===== config.mk =====
export PLATFORM = ihp-sg13g2
export DESIGN_NAME = wb_row_tx
export DESIGN_NICKNAME = d
export VERILOG_FILES = /design/src/rtl/vetris_link_pkg.sv /design/src/rtl/wb_row_tx_row_fifo.sv /design/src/rtl/wb_row_tx.sv
export SDC_FILE = /design/constraint.sdc
export NUM_CORES = 1
export LEC_CHECK = 0
export ABC_CLOCK_PERIOD_IN_PS = 1300
export BUFFER_PORTS_ARGS = -buffer_cell sg13g2_buf_2
export CELL_PAD_IN_SITES_DETAIL_PLACEMENT = 0
export CELL_PAD_IN_SITES_GLOBAL_PLACEMENT = 1
export CORE_MARGIN = 24
export CORE_UTILIZATION = 31
export DETAILED_ROUTE_END_ITERATION = 16
export GPL_ROUTABILITY_DRIVEN = 0
export HOLD_SLACK_MARGIN = 0.15
export PLACE_DENSITY_LB_ADDON = 0.1
export SLEW_MARGIN = 20
export SYNTH_ARGS = -nofsm -noshare
export SYNTH_HDL_FRONTEND = slang
export SYNTH_SLANG_ARGS = --single-unit
export TNS_END_PERCENT = 100

===== constraint.sdc =====
create_clock -name clk -period 1.3 [get_ports clk]
set_input_delay 0.13 -clock clk [delete_from_list [all_inputs] [get_ports clk]]
set_output_delay 0.13 -clock clk [all_outputs]
set_load 0.02 [all_outputs]

===== src/rtl/vetris_link_pkg.sv =====
// Shared types for the write-back row link: FSM states, frame layout, FIFO entry.
// Optional parity beat is enabled by defining WB_ROW_TX_PARITY_EN.
package vetris_link_pkg;

  typedef enum logic [1:0] {
    IDLE,
    HDR,
    DATA,
    PAR
  } state_e;

  localparam logic [2:0] HDR_TAG_DEF = 3'b101;
  localparam int DATA_BEATS = 4;
  localparam int ROW_IDX_W  = 5;
  localparam int BEAT_W     = 2;

  typedef struct packed {
    logic [ROW_IDX_W-1:0] index;
    logic [31:0]          data;
  } row_req_t;

  // Beat 0 carries the most significant byte.
  function automatic logic [7:0] row_byte(
    input logic [31:0]       d,
    input logic [BEAT_W-1:0] b
  );
    return d[8*(DATA_BEATS-1-int'(b)) +: 8];
  endfunction

endpackage


===== src/rtl/wb_row_tx_row_fifo.sv =====
// Small synchronous FIFO of row requests, no bypass.
// Push is refused when full; pop is ignored when empty.
module row_fifo
  import vetris_link_pkg::*;
#(
  parameter int DEPTH = 4
) (
  input  logic                     clk,
  input  logic                     rst,
  input  logic                     push_i,
  input  row_req_t                 din_i,
  input  logic                     pop_i,
  output row_req_t                 dout_o,
  output logic                     full_o,
  output logic                     empty_o,
  output logic [$clog2(DEPTH):0]   count_o
);

  localparam int AW = $clog2(DEPTH);

  row_req_t       mem_q [DEPTH];
  logic [AW-1:0]  wr_q;
  logic [AW-1:0]  rd_q;
  logic [AW:0]    cnt_q;
  logic           do_push;
  logic           do_pop;

  assign full_o  = (cnt_q == (AW+1)'(DEPTH));
  assign empty_o = (cnt_q == '0);
  assign count_o = cnt_q;
  assign dout_o  = mem_q[rd_q];
  assign do_push = push_i & ~full_o;
  assign do_pop  = pop_i & ~empty_o;

  always_ff @(posedge clk) begin
    if (do_push) mem_q[wr_q] <= din_i;
  end

  always_ff @(posedge clk) begin
    if (rst) begin
      wr_q  <= '0;
      rd_q  <= '0;
      cnt_q <= '0;
    end else begin
      if (do_push) wr_q <= wr_q + 1'b1;
      if (do_pop)  rd_q <= rd_q + 1'b1;
      unique case ({do_push, do_pop})
        2'b10:   cnt_q <= cnt_q + 1'b1;
        2'b01:   cnt_q <= cnt_q - 1'b1;
        default: cnt_q <= cnt_q;
      endcase
    end
  end

endmodule


===== src/rtl/wb_row_tx.sv =====
// Queues WB row-send requests and serializes each as header + data bytes.
// Define WB_ROW_TX_PARITY_EN to append an XOR parity beat to every frame.
module wb_row_tx
  import vetris_link_pkg::*;
#(
  parameter int         DEPTH   = 4,
  parameter logic [2:0] HDR_TAG = HDR_TAG_DEF
) (
  input  logic                 clk,
  input  logic                 rst,
  input  logic                 send_row_in,
  input  logic [ROW_IDX_W-1:0] row_index_in,
  input  logic [31:0]          row_data_in,
  output logic                 stall_out,
  output logic                 tx_valid,
  input  logic                 tx_ready,
  output logic [7:0]           tx_data,
  output logic                 tx_sof,
  output logic                 busy,
  output logic                 overflow
);

  state_e                 state_q, state_d;
  logic [BEAT_W-1:0]      beat_q, beat_d;
  row_req_t               frame_q, frame_d;
  logic [7:0]             par_q, par_d;
  logic                   ovf_q;
  logic                   pop;
  logic                   fin;
  logic                   full;
  logic                   empty;
  logic [$clog2(DEPTH):0] count;
  row_req_t               head;
  row_req_t               req;

  assign req = '{index: row_index_in, data: row_data_in};

  row_fifo #(.DEPTH(DEPTH)) u_fifo (
    .clk     (clk),
    .rst     (rst),
    .push_i  (send_row_in),
    .din_i   (req),
    .pop_i   (pop),
    .dout_o  (head),
    .full_o  (full),
    .empty_o (empty),
    .count_o (count)
  );

  assign stall_out = full;
  assign overflow  = ovf_q;
  assign busy      = (count != '0) || (state_q != IDLE);

  always_ff @(posedge clk) begin
    if (rst) begin
      state_q <= IDLE;
      beat_q  <= '0;
      frame_q <= '0;
      par_q   <= '0;
      ovf_q   <= 1'b0;
    end else begin
      state_q <= state_d;
      beat_q  <= beat_d;
      frame_q <= frame_d;
      par_q   <= par_d;
      ovf_q   <= ovf_q | (send_row_in & full);
    end
  end

  always_comb begin
    state_d  = state_q;
    beat_d   = beat_q;
    frame_d  = frame_q;
    par_d    = par_q;
    pop      = 1'b0;
    fin      = 1'b0;
    tx_valid = 1'b0;
    tx_sof   = 1'b0;
    tx_data  = 8'h00;
    unique case (state_q)
      IDLE: fin = 1'b1;
      HDR: begin
        tx_valid = 1'b1;
        tx_sof   = 1'b1;
        tx_data  = {HDR_TAG, frame_q.index};
        if (tx_ready) begin
          par_d   = par_q ^ tx_data;
          beat_d  = '0;
          state_d = DATA;
        end
      end
      DATA: begin
        tx_valid = 1'b1;
        tx_data  = row_byte(frame_q.data, beat_q);
        if (tx_ready) begin
          par_d = par_q ^ tx_data;
          if (beat_q == BEAT_W'(DATA_BEATS-1)) begin
`ifdef WB_ROW_TX_PARITY_EN
            state_d = PAR;
`else
            fin = 1'b1;
`endif
          end else begin
            beat_d = beat_q + 1'b1;
          end
        end
      end
      PAR: begin
`ifdef WB_ROW_TX_PARITY_EN
        tx_valid = 1'b1;
        tx_data  = par_q;
        if (tx_ready) fin = 1'b1;
`else
        state_d = IDLE;
`endif
      end
    endcase
    // Frame end chains straight into the next queued request.
    if (fin) begin
      if (!empty) begin
        pop     = 1'b1;
        frame_d = head;
        par_d   = 8'h00;
        state_d = HDR;
      end else begin
        state_d = IDLE;
      end
    end
  end

endmodule


# After elaboration in Yosys (flattened, before gate mapping)
# Memory sizes are Yosys's and may differ from the RTL's. A register that Yosys moved wholly into a read port is not among the register bits.
# Index checks and enable logic that the tools add are counted.
# totals
ram_bits,148
out_inout_bits,13
inputBits,41
mem_count,1
regBits,12
latch_bits,0
rom_bits,0
word_cells,62
# classes
n_mul,0
n_bitwise,6
n_eq_ne,11
div_mod_pow,0
add_sub_neg,6
n_lt_le_gt_ge,0
reduce_logical,12
muxes,19
n_shift,1
# memory_table
name,depth,width,rd,rd_clocked_by_memory_dff,wr,line_no,source
u_fifo.mem_q,4,37,1,1,1,wb_row_tx_row_fifo.sv:21,row_req_t mem_q [DEPTH];
# ops
op,count
indexed part select 32 x 6 -> 8 bit,1
one-hot mux 8 bit (2 select lines),1
2-to-1 mux 2 bit,5
2-to-1 mux 1 bit,9
"equality test 2 bit, second input constant",4
one-hot mux 2 bit (2 select lines),2
"adder 2 x 1 -> 2 bit, second input constant",3
"inequality test 2 bit, second input constant",3
one-hot mux 3 bit (2 select lines),1
nonzero test 2 bit,3
nonzero test 3 bit,2
"equality test 2 x 1 -> 1 bit, second input constant",2
AND reduction 2 bit,2
AND reduction 4 bit,1
"adder 3 x 1 -> 3 bit, second input constant",1
AND 1 bit,3
"equality test 3 bit, second input constant",1
logical NOT 3 bit,1
"inequality test 3 bit, second input constant",1
"subtractor 2 x 2 -> 3 bit, first input constant",1
"subtractor 3 x 1 -> 3 bit, second input constant",1
logical NOT 2 bit,1
inverter 1 bit,2
one-hot mux 1 bit (2 select lines),1
other kinds (3),3

# Depth between registers and ports, before layout
# Gate-level depths: netlist of the first run.
# logic_depth
depth_word,8
mapped_depth,8
ltp_nobuf,4

# Hierarchy
# A second synthesis of the first run with hierarchy kept.
# hier_totals
hier_cells,755
area_unflattened_um2,18354.2
# by_module_without_submodules
module,area_each_um2,seq_area_each_um2,n_inst,cells_per_inst
row_fifo,13029.2,7691.2,1,418
wb_row_tx,5325.0,2057.5,1,337

# Worst setup path after synthesis of the first run
# No wires, ideal clock.
# synth_timing
path_type,flip-flop to flip-flop
startpoint,"reg u_fifo.cnt_q[0], in the netlist u_fifo.count_o[0]"
endpoint,mem u_fifo.mem_q[0][0] in the netlist's numbering
required_time_ns,1.183
n_path_buf,3
t_arrival_ns,0.974
setup_slack_ns,0.209
setup_time_ns,0.117
period_less_slack_ns,1.091
stages_incl_launch_ff,8
path_cell_list,dfrbpq_1 buf_4 or2_1 nor2_1 nor4_2 buf_4 buf_8 mux2_1
# synth_between
elab_chain_len,5
# synth_lines
item,line_no,source
"start, declared",wb_row_tx_row_fifo.sv:24,logic [AW:0] cnt_q;
"start signal, assigned",wb_row_tx_row_fifo.sv:48,2'b10: cnt_q <= cnt_q + 1'b1;
"start signal, assigned",wb_row_tx_row_fifo.sv:49,2'b01: cnt_q <= cnt_q - 1'b1;
"start signal, assigned",wb_row_tx_row_fifo.sv:50,default: cnt_q <= cnt_q;
equality test 3 bit,wb_row_tx_row_fifo.sv:28,assign full_o = (cnt_q == (AW+1)'(DEPTH));
via stall_out,wb_row_tx.sv:14,"output logic stall_out,"
inverter 1 bit,wb_row_tx_row_fifo.sv:32,assign do_push = push_i & ~full_o;
AND 1 bit,wb_row_tx_row_fifo.sv:32,
2-to-1 mux 1 bit,wb_row_tx_row_fifo.sv:36,if (do_push) mem_q[wr_q] <= din_i;
2-to-1 mux 1 bit (not written as such),wb_row_tx_row_fifo.sv:36,
"end, declared",wb_row_tx_row_fifo.sv:21,
# The timed path passes the listed nets, and every way through them passes these cells.

# Final worst setup path of the first run
# layout_timing
startpoint,reg beat_q[0]
endpoint,out tx_data[5]
# layout_between
elab_chain_len,3
# layout_lines
item,line_no,source
"start, declared",wb_row_tx.sv:24,"logic [BEAT_W-1:0] beat_q, beat_d;"
"start signal, assigned",wb_row_tx.sv:63,beat_q <= beat_d;
subtractor 2 x 2 -> 3 bit,vetris_link_pkg.sv:27,return d[8*(DATA_BEATS-1-int'(b)) +: 8];
indexed part select 32 x 6 -> 8 bit,vetris_link_pkg.sv:27,
one-hot mux 8 bit (2 select lines),wb_row_tx.sv:80,unique case (state_q)
"end, declared",wb_row_tx.sv:17,"output logic [7:0] tx_data,"
# Every way passes these cells.

==> metrics.txt, run 1 <==
number of cells traversed by the worst hold path=2; area share of the largest cell type after synthesis=0.572; leading register cell type out of synthesis=dfrbpq_1; clock latency of the later-clocked register in the worst-skew pair=between 0.3 and 0.4 ns; nature of the critical path endpoint=output port; count of endpoints failing hold in the final timing report=0; Die Height=281 µm; end of the worst register-to-register path=frame_q[16]; number of filler cells placed in the layout=3,230; number of search-and-repair iterations in the first detailed-routing pass=4; Post-Synthesis Cell Area=roughly 17,000 µm²; buffers from clock root to sink, at most=3; number of instances in the synthesized netlist=roughly 640; ordered cell list for the critical path=buf_16 > buf_2 > mux4_1 > a21o_1 > buf_8; CTS root buf=buf_8; routed length per placed instance=about 31 µm; power per standard cell area=approximately 900 nW/µm²; maximum operating frequency=0.736 GHz; Metal4 layer wire length in the routed design=around 230 µm; Overall Global Routing Usage=0.0531; skew final=between 0.006 and 0.007 ns; largest area contributor in the netlist=dfrbpq_1; depth of the most critical reg-to-reg path=8; CP required=roughly 1.2 ns; library cells used by synthesis=32; Metal3 Wirelength=between 10 and 15 mm; first-pass GRT wire length=48.0 mm; standard cell with the maximum stage delay on the critical path=dfrbpq_2; final worst slack=-0.0596 ns; TritonCTS clock tree=built; I/O Buffers=53; Initial Util=0.314; Largest delay share family, worst path=buffers and inverters; number of vias per cell=approximately 5.5; slack of the worst reg-to-reg path=about 0.020 ns; yosys warns=1; RSZ-0062 raised after global routing=true; worst vdd ir=roughly 29 mV; drt initial violations=around 170; number of setup violations in the final report=4; share of the core filled with cells in the final layout=0.399; Min Clock Period, post-route=1.36 ns; Detailed Route WL=31.5 mm; antenna violations before repair=0; die width=~280 µm; total routed wire length on the Metal2 layer=16.6 mm; stage delay of the slowest cell on the critical path=~0.21 ns; main area contributors after synthesis=dfrbpq_1, mux2_1, mux4_1, buf_8, nand2b_1; FF-to-FF Start=beat_q[0]; number of nets with antenna violations after detailed routing=0; core region area=53,800 µm²; Rel. slew slack=0.901; Synth-to-Final Area Change=27.1%; total leakage power=around 2200 nW; pin count of the biggest net entering global routing=17; number of top-level design ports=54; startpoint type of the worst setup path=register; worst hold path class=register to register; number of flip-flops and latches in the synthesized netlist=around 200; max-fanout violation count=1; Ant. Diodes=0; sequential cell area fraction in the yosys report=0.572; count of H-tree levels built during CTS=5; dpl hpwl=about 24 mm; highest net fanout along the worst path=8; sum of overflow across all layers after global routing=0; Mean Syn Cell Area=26.3 µm²; critical path type=register to output port; total CTS buffers=49; number of tap instances=0; CTS Sinks=just under 200; most instantiated library cell after synthesis=dfrbpq_1; origin of the worst min-delay path=overflow; via count of the routed design=approximately 5,700; pin slew with the least headroom to its limit=~0.25 ns; result of the run=finished with violations; layout cell share with drive strength beyond 1=0.207; number of global-route vias before repair=about 6,600; Final Max Slew Viols=0; signal arrival time at the worst endpoint=roughly 1.2 ns; Min-Delay Endpoint=overflow; Std-Cell Rows=61; Power, Total=~19 mW; number of remaining DRC errors=0; most instantiated cells after synthesis=dfrbpq_1, mux2_1, mux4_1, nand2b_1, a21oi_1; Max Cap Viol=0; clock slew at the register clock pins of the worst setup and hold paths=around 0.030 ns; Tcrit/Tclk final=1.05; violations in the final reports=max-fanout violations, negative setup slack; final net count=1,068; area of the die=79,200 µm²; Buf/Inv on CP=3
## cell type report
type,count,area [µm²],share of cell area
sequential,197,9660,0.450
multi-input combinational,383,6310,0.294
timing repair buffer,186,2450,0.114
clock buffer,49,1500,0.0701
tie,197,1430,0.0666
inverter,13,83.5,0.00389
clock inverter,5,27.2,0.00127
## stage by stage
stage                     hold WS [ns]  area (µm²)  cells  worst slack [ns]  setup TNS, ns
final                            0.284       21500   1030           -0.0596         -0.160
after global routing             0.287       21500   1030            -0.143          -3.39
after CTS                        0.280       21300   1024            -0.112         -0.410
after detailed placement         0.279       18900    926           -0.0382         -0.336
after global placement           0.288       18900    926           -0.0296         -0.273
after floorplan                  0.259       18300    839             0.209              0
## timing repair
| action | CTS | global route |
|---|---|---|
| endpoints found under the setup margin | 19 | 80 |
| resized for setup | 30 | 17 |
| hold endpoints to repair | 166 | 0 |
| hold buffers | 41 | 0 |
| pin swaps | 5 | 3 |
| setup buffers | 3 | 6 |
## flip-flops by register name, indices dropped and copies added (netlist names)
signal / flops
u_fifo.wr_q: 2
overflow: 1
u_fifo.mem_q: 148
beat_q: 2
u_fifo.count_o: 3
frame_q: 37
u_fifo.rd_q: 2
state_q: 2
## report_power, final
group / internal [mW] / switching (mW)
sequential: 10.4 / 0.596
combinational: 1.81 / 1.02
clock: 3.67 / 1.86
## layer usage
metal	track usage	vias up	share of wire
Metal2	0.125	2576	0.53
Metal3	0.0907	35	0.46
Metal1	-	3090	-
Metal4	0	0	0.0072
Metal5	0	-	0
## cell families (layout without fill, tap and decap cells)
kind of cell / Yosys count / in the layout / synth area share
XOR/XNOR: 3 / 3 / 0.00258
AO/OA/AOI/OAI: 67 / 67 / 0.0452
multiplexers: 194 / 194 / 0.262
AND/OR/NAND/NOR: 119 / 119 / 0.0634
buffers and inverters: 62 / 253 / 0.0552
flip-flops: 197 / 197 / 0.572
other: 1 / 197 / 0.000430
## tightest hold or removal path: stages, from the launching register on
cell	delay, ns
dfrbpq_1	0.17
a21oi_1	0.05
nor2_1	0.03
## cells in the final DEF (no fill, tap or decap), types with 3 or more instances in the layout
master         instances
buf_1                 38
nand2_1               24
xnor2_1                3
a21o_1                 4
dlygate4sd3_1         41
tiehi                197
nor2_2                 4
dfrbpq_1             194
buf_4                 19
buf_2                 63
nor2_1                12
mux2_1               149
nor2b_1                3
a21oi_1               29
buf_8                 55
a21oi_2               21
inv_1                 11
inv_2                  7
a22oi_1                6
o21ai_1                3
a221oi_1               4
nand3_1                6
mux4_1                45
nand2b_1              38
buf_16                19
dfrbpq_2               3
nand2_2               20
## how the worst max path moves through the flow
stage,from,depth (start not counted),endpoint
final,beat_q[0],5,tx_data[5]
after global routing,beat_q[0],5,tx_data[2]
after CTS,beat_q[0],5,tx_data[2]
after detailed placement,u_fifo.count_o[2],6,u_fifo.mem_q[0][23]
after global placement,u_fifo.count_o[2],6,u_fifo.mem_q[0][22]
after floorplan,u_fifo.count_o[0],7,u_fifo.mem_q[0][0]
Power figures use the tool's default switching activity.
==> run 2: changes to the inputs <==
Settings changed: ABC_CLOCK_PERIOD_IN_PS 1300 to 1600.
Clock period 1.3 ns to 1.6 ns, I/O delays scaled along.
==> metrics.txt, run 2 (synthesized netlist as in run 1, its figures left out) <==
signal arrival time at the worst endpoint=1.34 ns (was 1.23 ns); sum of overflow across all layers after global routing=0 (unchanged); count of H-tree levels built during CTS=5 (unchanged); Min-Delay Endpoint=frame_q[35] (was overflow); startpoint type of the worst setup path=register (unchanged); number of remaining DRC errors=0 (unchanged); clock network fraction of design power=0.289 (was 0.285); die width=281 µm (unchanged); power spent charging and discharging nets=2.81 mW (was 3.48 mW); I/O Buffers=53 (unchanged); slack of the worst reg-to-reg path=0.21 ns (was 0.02 ns); end of the worst register-to-register path=u_fifo.rd_q[1] (was frame_q[16]); number of filler cells placed in the layout=3,248 (was 3,230); number of global-route vias before repair=6,446 (was 6,558); Sequential cell area=9650 µm² (was 9660 µm²); Std-Cell Rows=61 (unchanged); Max Cap Viol=0 (unchanged); Most flops, register=u_fifo.mem_q (unchanged); number of nets with antenna violations after detailed routing=0 (unchanged); number of flip-flops under the largest register name=148 (unchanged); layout cell share with drive strength beyond 1=0.186 (was 0.207); Ant. Diodes=0 (unchanged); worst hold path class=register to register (unchanged); total CTS buffers=49 (unchanged); post-route cell area=20,900 µm² (was 21,500 µm²); internal power consumption=12.8 mW (was 15.9 mW); Post-CTS Setup Inserts=0 (was 3); number of cells traversed by the worst hold path=2 (unchanged); depth of the most critical reg-to-reg path=7 (was 8); drt initial violations=159 (was 166); stage delay of the slowest cell on the critical path=0.27 ns (was 0.21 ns); number of tap instances=0 (unchanged); number of vias per cell=5.57 (was 5.53); footprint of the multi-input gates=6300 µm² (was 6310 µm²); proportion of power drawn by flip-flops and latches=0.573 (was 0.568); leading cell type in the layout, fill and taps excluded=tiehi (unchanged); Final Max Slew Viols=0 (unchanged); Detailed Route WL=31.2 mm (was 31.5 mm); sw frac=0.180 (about the same); clock latency of the later-clocked register in the worst-skew pair=0.37 ns (was 0.38 ns); Synth-to-Final Area Change=23.8% (was 27.1%); via count of the routed design=5,632 (was 5,701); violations in the final reports=max-fanout violations (was max-fanout violations, negative setup slack); area of the die=79,200 µm² (unchanged); highest net fanout along the worst path=8 (unchanged); dpl hpwl=23.5 mm (was 23.6 mm); buffers from clock root to sink, at most=3 (unchanged); Placed Instance Area=18,700 µm² (was 18,900 µm²); pin count of the biggest net entering global routing=17 (unchanged); critical path type=register to output port (unchanged); TritonCTS clock tree=built (unchanged); Buf/Inv on CP=3 (unchanged); Min Clock Period, post-route=1.50 ns; Die Height=281 µm (unchanged); number of top-level design ports=54 (unchanged); part of the total power dissipated in combinational logic=0.138 (was 0.146); origin of the worst min-delay path=frame_q[35] (was overflow); ordered cell list for the critical path=buf_8 > mux4_1 > a22oi_1 > inv_1 > buf_2 (was buf_16 > buf_2 > mux4_1 > a21o_1 > buf_8); maximum operating frequency=approximately 0.67 GHz; first-pass GRT wire length=47.8 mm (was 48.0 mm); summed negative setup slack over all endpoints=0 ns (was -0.160 ns); Initial Util=0.314 (unchanged); CTS root buf=buf_8 (unchanged); count of endpoints failing hold in the final timing report=0 (unchanged); FF-to-FF Start=beat_q[0] (unchanged); RSZ-0062 raised after global routing=false (was true); commonest cells after routing, fill and taps aside=tiehi, dfrbpq_1, mux2_1 (unchanged); antenna violations before repair=0 (unchanged); skew final=0.00500 ns (was 0.00616 ns); number of search-and-repair iterations in the first detailed-routing pass=4 (unchanged); max-fanout violation count=1 (unchanged); Overall Global Routing Usage=0.0524 (was 0.0531); CTS Sinks=197 (unchanged); Tcrit/Tclk final=0.937; pin slew with the least headroom to its limit=0.270 ns (was 0.247 ns); Rel. slew slack=0.893 (was 0.901); standard cell with the maximum stage delay on the critical path=dfrbpq_1 (was dfrbpq_2); Largest delay share family, worst path=buffers and inverters (unchanged); power per standard cell area=747 nW/µm² (was 903 nW/µm²); routed length per placed instance=30.9 µm (was 30.5 µm); result of the run=finished with violations (unchanged); worst vdd ir=11.6 mV (was 28.6 mV); core region area=53,800 µm² (unchanged); CP required=1.44 ns (was 1.17 ns); total leakage power=2200 nW (was 2170 nW); clock slew at the register clock pins of the worst setup and hold paths=0.03 ns (about the same); nature of the critical path endpoint=output port (unchanged); final net count=1,049 (was 1,068); number of setup violations in the final report=0 (was 4)
run 2: metal layers:
layer	track usage	up-vias	routed length, µm
Metal3	0.0887	45	14400
Metal1	-	3059	-
Metal4	0	0	218
Metal5	0	-	0
Metal2	0.124	2528	16600
run 2: repair_timing:
action	4_1_cts	5_1_grt
endpoints found under the hold margin	167	0
hold buffers	42	0
gates cloned	0	0
endpoints found under the setup margin	7	7
resized for setup	3	4
run 2: worst max-delay path by stage:
stage | startpoint | end | slack, ns | cells after the start
finish | beat_q[0] | tx_data[2] | 0.10 | 5
global route | beat_q[0] | tx_data[2] | 0.001 | 5
CTS | state_q[0] | tx_data[2] | 0.01 | 6
detailed placement | send_row_in | u_fifo.mem_q[2][34] | 0.14 | 8
global placement | send_row_in | u_fifo.mem_q[2][35] | 0.18 | 8
floorplan | u_fifo.count_o[0] | u_fifo.mem_q[0][0] | 0.51 | 7
run 2: metrics by stage:
| step | hold WS [ns] | worst slack (ns) | power (mW) | utilization | instances |
|---|---|---|---|---|---|
| 6_report | 0.304 | 0.101 | 15.6 | 0.389 | 1011 |
| 3_3_place_gp | 0.287 | 0.175 | 11.1 | 0.347 | 915 |
| 3_5_place_dp | 0.280 | 0.135 | 11.1 | 0.347 | 915 |
| 2_1_floorplan | 0.282 | 0.509 | 10.6 | - | 839 |
| 4_1_cts | 0.309 | 0.0106 | 15.8 | 0.389 | 1011 |
| 5_1_grt | 0.325 | 0.00144 | 16.3 | 0.389 | 1011 |
run 2: cell type report:
cell class	count	area share
repair buffers	167	0.0921
inverters	13	0.00356
clock inverters	5	0.00130
flip-flops and latches	197	0.462
clock buffers	49	0.0719
tie cells	197	0.0684
multi-input cells	383	0.301
run 2: tightest hold or removal path, cell delays in order (launching register included):
cell and delay (ns):
dfrbpq_1 0.17, nand2b_1 0.04, a21oi_1 0.06
run 2: power groups by stage:
stage	logic [mW]	clock network, mW	registers, mW
6_report	2.15	4.51	8.96
3_5_place_dp	2.11	0	9.04
2_1_floorplan	1.81	0	8.79
4_1_cts	2.20	4.61	8.98
3_3_place_gp	2.09	0	8.99
5_1_grt	2.36	4.84	9.07
==> run 3: changes to the inputs <==
Settings changed: ABC_AREA set to 1.
==> metrics.txt, run 3 <==
number of cells in the finished layout apart from fillers=1,384 (was 1,011); total CTS buffers=49 (unchanged); signal arrival time at the worst endpoint=1.36 ns (was 1.34 ns); total routed wire length on the Metal2 layer=17.7 mm (was 16.6 mm); most instantiated library cell after synthesis=o21ai_1 (was dfrbpq_1); Detailed Route WL=33.6 mm (was 31.2 mm); drt initial violations=222 (was 159); I/O Buffers=53 (unchanged); most instantiated cells after synthesis=o21ai_1, dfrbpq_1, nand2_1, a21oi_1, inv_1 (was dfrbpq_1, mux2_1, mux4_1, nand2b_1, a21oi_1); share of the core filled with cells in the final layout=0.392 (was 0.389); main area contributors after synthesis=dfrbpq_1, o21ai_1, nand2_1, a21oi_1, mux2_1 (was dfrbpq_1, mux2_1, mux4_1, buf_8, nand2b_1); end of the worst register-to-register path=state_q[1] (was u_fifo.rd_q[1]); Metal4 layer wire length in the routed design=81 µm (was 218 µm); sum of overflow across all layers after global routing=0 (unchanged); leading register cell type out of synthesis=dfrbpq_1 (unchanged); power per standard cell area=794 nW/µm² (was 747 nW/µm²); origin of the worst min-delay path=overflow (was frame_q[35]); worst hold path class=register to register (unchanged); Metal3 Wirelength=15.8 mm (was 14.4 mm); Rel. slew slack=0.906 (was 0.893); Ant. Diodes=0 (unchanged); Tcrit/Tclk final=0.950 (was 0.937); number of flip-flops under the largest register name=148 (unchanged); summed negative setup slack over all endpoints=0 ns (unchanged); count of H-tree levels built during CTS=5 (unchanged); Die Height=283 µm (was 281 µm); layout cell share with drive strength beyond 1=0.121 (was 0.186); Mean Syn Cell Area=17.3 µm² (was 26.3 µm²); post-route cell area=21,200 µm² (was 20,900 µm²); number of nets with antenna violations after detailed routing=0 (unchanged); via count of the routed design=7,261 (was 5,632); count of endpoints failing hold in the final timing report=0 (unchanged); Most flops, register=u_fifo.mem_q (unchanged); Min-Delay Endpoint=overflow (was frame_q[35]); worst vdd ir=11.1 mV (was 11.6 mV); FF-to-FF Start=state_q[0] (was beat_q[0]); number of cells traversed by the worst hold path=2 (unchanged); CP required=1.44 ns (about the same); dpl hpwl=25.1 mm (was 23.5 mm); minimum hold slack=0.279 ns (was 0.304 ns); pin slew with the least headroom to its limit=0.237 ns (was 0.270 ns); TritonCTS clock tree=built (unchanged); skew final=0.00501 ns (was 0.00500 ns); number of setup violations in the final report=0 (unchanged); Std-Cell Rows=61 (unchanged); number of tap instances=0 (unchanged); area share of the largest cell type after synthesis=0.565 (was 0.572); depth of the most critical reg-to-reg path=8 (was 7); antenna violations before repair=0 (unchanged); leading cell type in the layout, fill and taps excluded=o21ai_1 (was tiehi); number of remaining DRC errors=0 (unchanged); slack of the worst reg-to-reg path=0.24 ns (was 0.21 ns); startpoint type of the worst setup path=register (unchanged); max-fanout violation count=1 (unchanged); number of global-route vias before repair=7,786 (was 6,446); number of flip-flops and latches in the synthesized netlist=197 (unchanged); Placed Instance Area=18,900 µm² (was 18,700 µm²); clock slew at the register clock pins of the worst setup and hold paths=0.03 ns (about the same); yosys warns=1 (unchanged); number of search-and-repair iterations in the first detailed-routing pass=4 (unchanged); clock latency of the later-clocked register in the worst-skew pair=0.38 ns (was 0.37 ns); largest area contributor in the netlist=dfrbpq_1 (unchanged); critical path type=register to output port (unchanged); library cells used by synthesis=28 (was 32); nature of the critical path endpoint=output port (unchanged); die width=283 µm (was 281 µm); CTS Sinks=197 (unchanged); Post-Synthesis Cell Area=17,100 µm² (was 16,900 µm²); core region area=54,000 µm² (was 53,800 µm²); Synth-to-Final Area Change=24.0% (was 23.8%); placed insts=1,288 (was 915); RSZ-0062 raised after global routing=true (was false); area of the die=79,900 µm² (was 79,200 µm²); commonest cells after routing, fill and taps aside=o21ai_1, tiehi, dfrbpq_1 (was tiehi, dfrbpq_1, mux2_1); number of vias per cell=5.25 (was 5.57); buffers from clock root to sink, at most=3 (unchanged); CTS root buf=buf_8 (unchanged); highest net fanout along the worst path=7 (was 8); first-pass GRT wire length=51.7 mm (was 47.8 mm); maximum operating frequency=0.658 GHz (was 0.667 GHz); violations in the final reports=max-fanout violations (unchanged); sequential cell area fraction in the yosys report=0.565 (was 0.572); Final Max Slew Viols=0 (unchanged); Min Clock Period, post-route=1.52 ns (was 1.50 ns); total leakage power=2160 nW (was 2200 nW); final net count=1,422 (was 1,049); Overall Global Routing Usage=0.0558 (was 0.0524); number of top-level design ports=54 (unchanged); number of instances in the synthesized netlist=986 (was 643); pin count of the biggest net entering global routing=17 (unchanged); result of the run=finished with violations (unchanged); Initial Util=0.316 (was 0.314); routed length per placed instance=24.3 µm (was 30.9 µm); Max Cap Viol=0 (unchanged)
## run 3: cell types whose count changed in the layout (fill, tap and decap cells not counted), moves of 25 or more
cell,previous run,this run
inv_1,16,96
nand2_1,25,161
a21oi_1,30,115
mux4_1,45,0
nand2b_1,38,13
buf_1,31,91
o21ai_1,3,227
mux2_1,149,37
## run 3: how the worst max path moves through the flow
stage	startpoint	end	slack, ns
after floorplan	beat_q[0]	frame_q[27]	0.63
after global placement	beat_q[0]	frame_q[19]	0.35
after detailed placement	beat_q[0]	frame_q[16]	0.30
after CTS	beat_q[0]	tx_data[2]	0.03
after global routing	state_q[0]	tx_data[5]	-0.04
final	state_q[0]	tx_data[5]	0.08
## run 3: kinds of logic (layout without fill, tap and decap cells)
group                  count (synthesis)  count (layout)  synth area share
XOR/XNOR                               2               2           0.00170
buffers and inverters                165             367            0.0929
AND/OR/NAND/NOR                      217             217            0.0989
other                                  1             197          0.000425
flip-flops                           197             197             0.565
AO/OA/AOI/OAI                        367             367             0.201
multiplexers                          37              37            0.0393
## run 3: power by group
group / internal, mW / switching [mW] / total, mW
Combinational: 1.32 / 1.91 / 3.23
Sequential: 8.58 / 0.479 / 9.06
Clock: 2.98 / 1.53 / 4.51
Total: 12.9 / 3.92 / 16.8
## run 3: metrics by stage
step | total power [mW] | setup WS [ns]
detailed placement | 12.3 | 0.304
CTS | 17.0 | 0.0259
floorplan | 11.6 | 0.630
finish | 16.8 | 0.0802
global placement | 12.3 | 0.346
global route | 17.7 | -0.0388
## run 3: layout make-up
| cell class | count | area [µm²] |
|---|---|---|
| clock inverter | 5 | 27.2 |
| timing repair buffer | 217 | 2180 |
| inverter | 96 | 539 |
| clock buffer | 49 | 1500 |
| sequential | 197 | 9650 |
| fill | 3437 | 32800 |
| multi-input combinational | 623 | 5830 |
| tie | 197 | 1430 |
## run 3: layer usage
metal	track usage	up-vias	share of wire
Metal5	0	-	0
Metal2	0.129	3183	0.53
Metal4	0	0	0.0024
Metal1	-	4055	-
Metal3	0.0970	23	0.47
## run 3: what timing repair did
item,CTS,global route
pin swaps,1,1
setup buffers,1,0
resized for setup,4,4
hold buffers,41,0
setup endpoints to repair,8,8
hold endpoints to repair,156,0
## run 3: worst max-delay path, stage by stage (launching register included)
cell,delay (ns)
dfrbpq_1,0.17
inv_1,0.09
nand2_2,0.17
inv_1,0.09
nor2_1,0.10
a21oi_1,0.19
buf_2,0.16
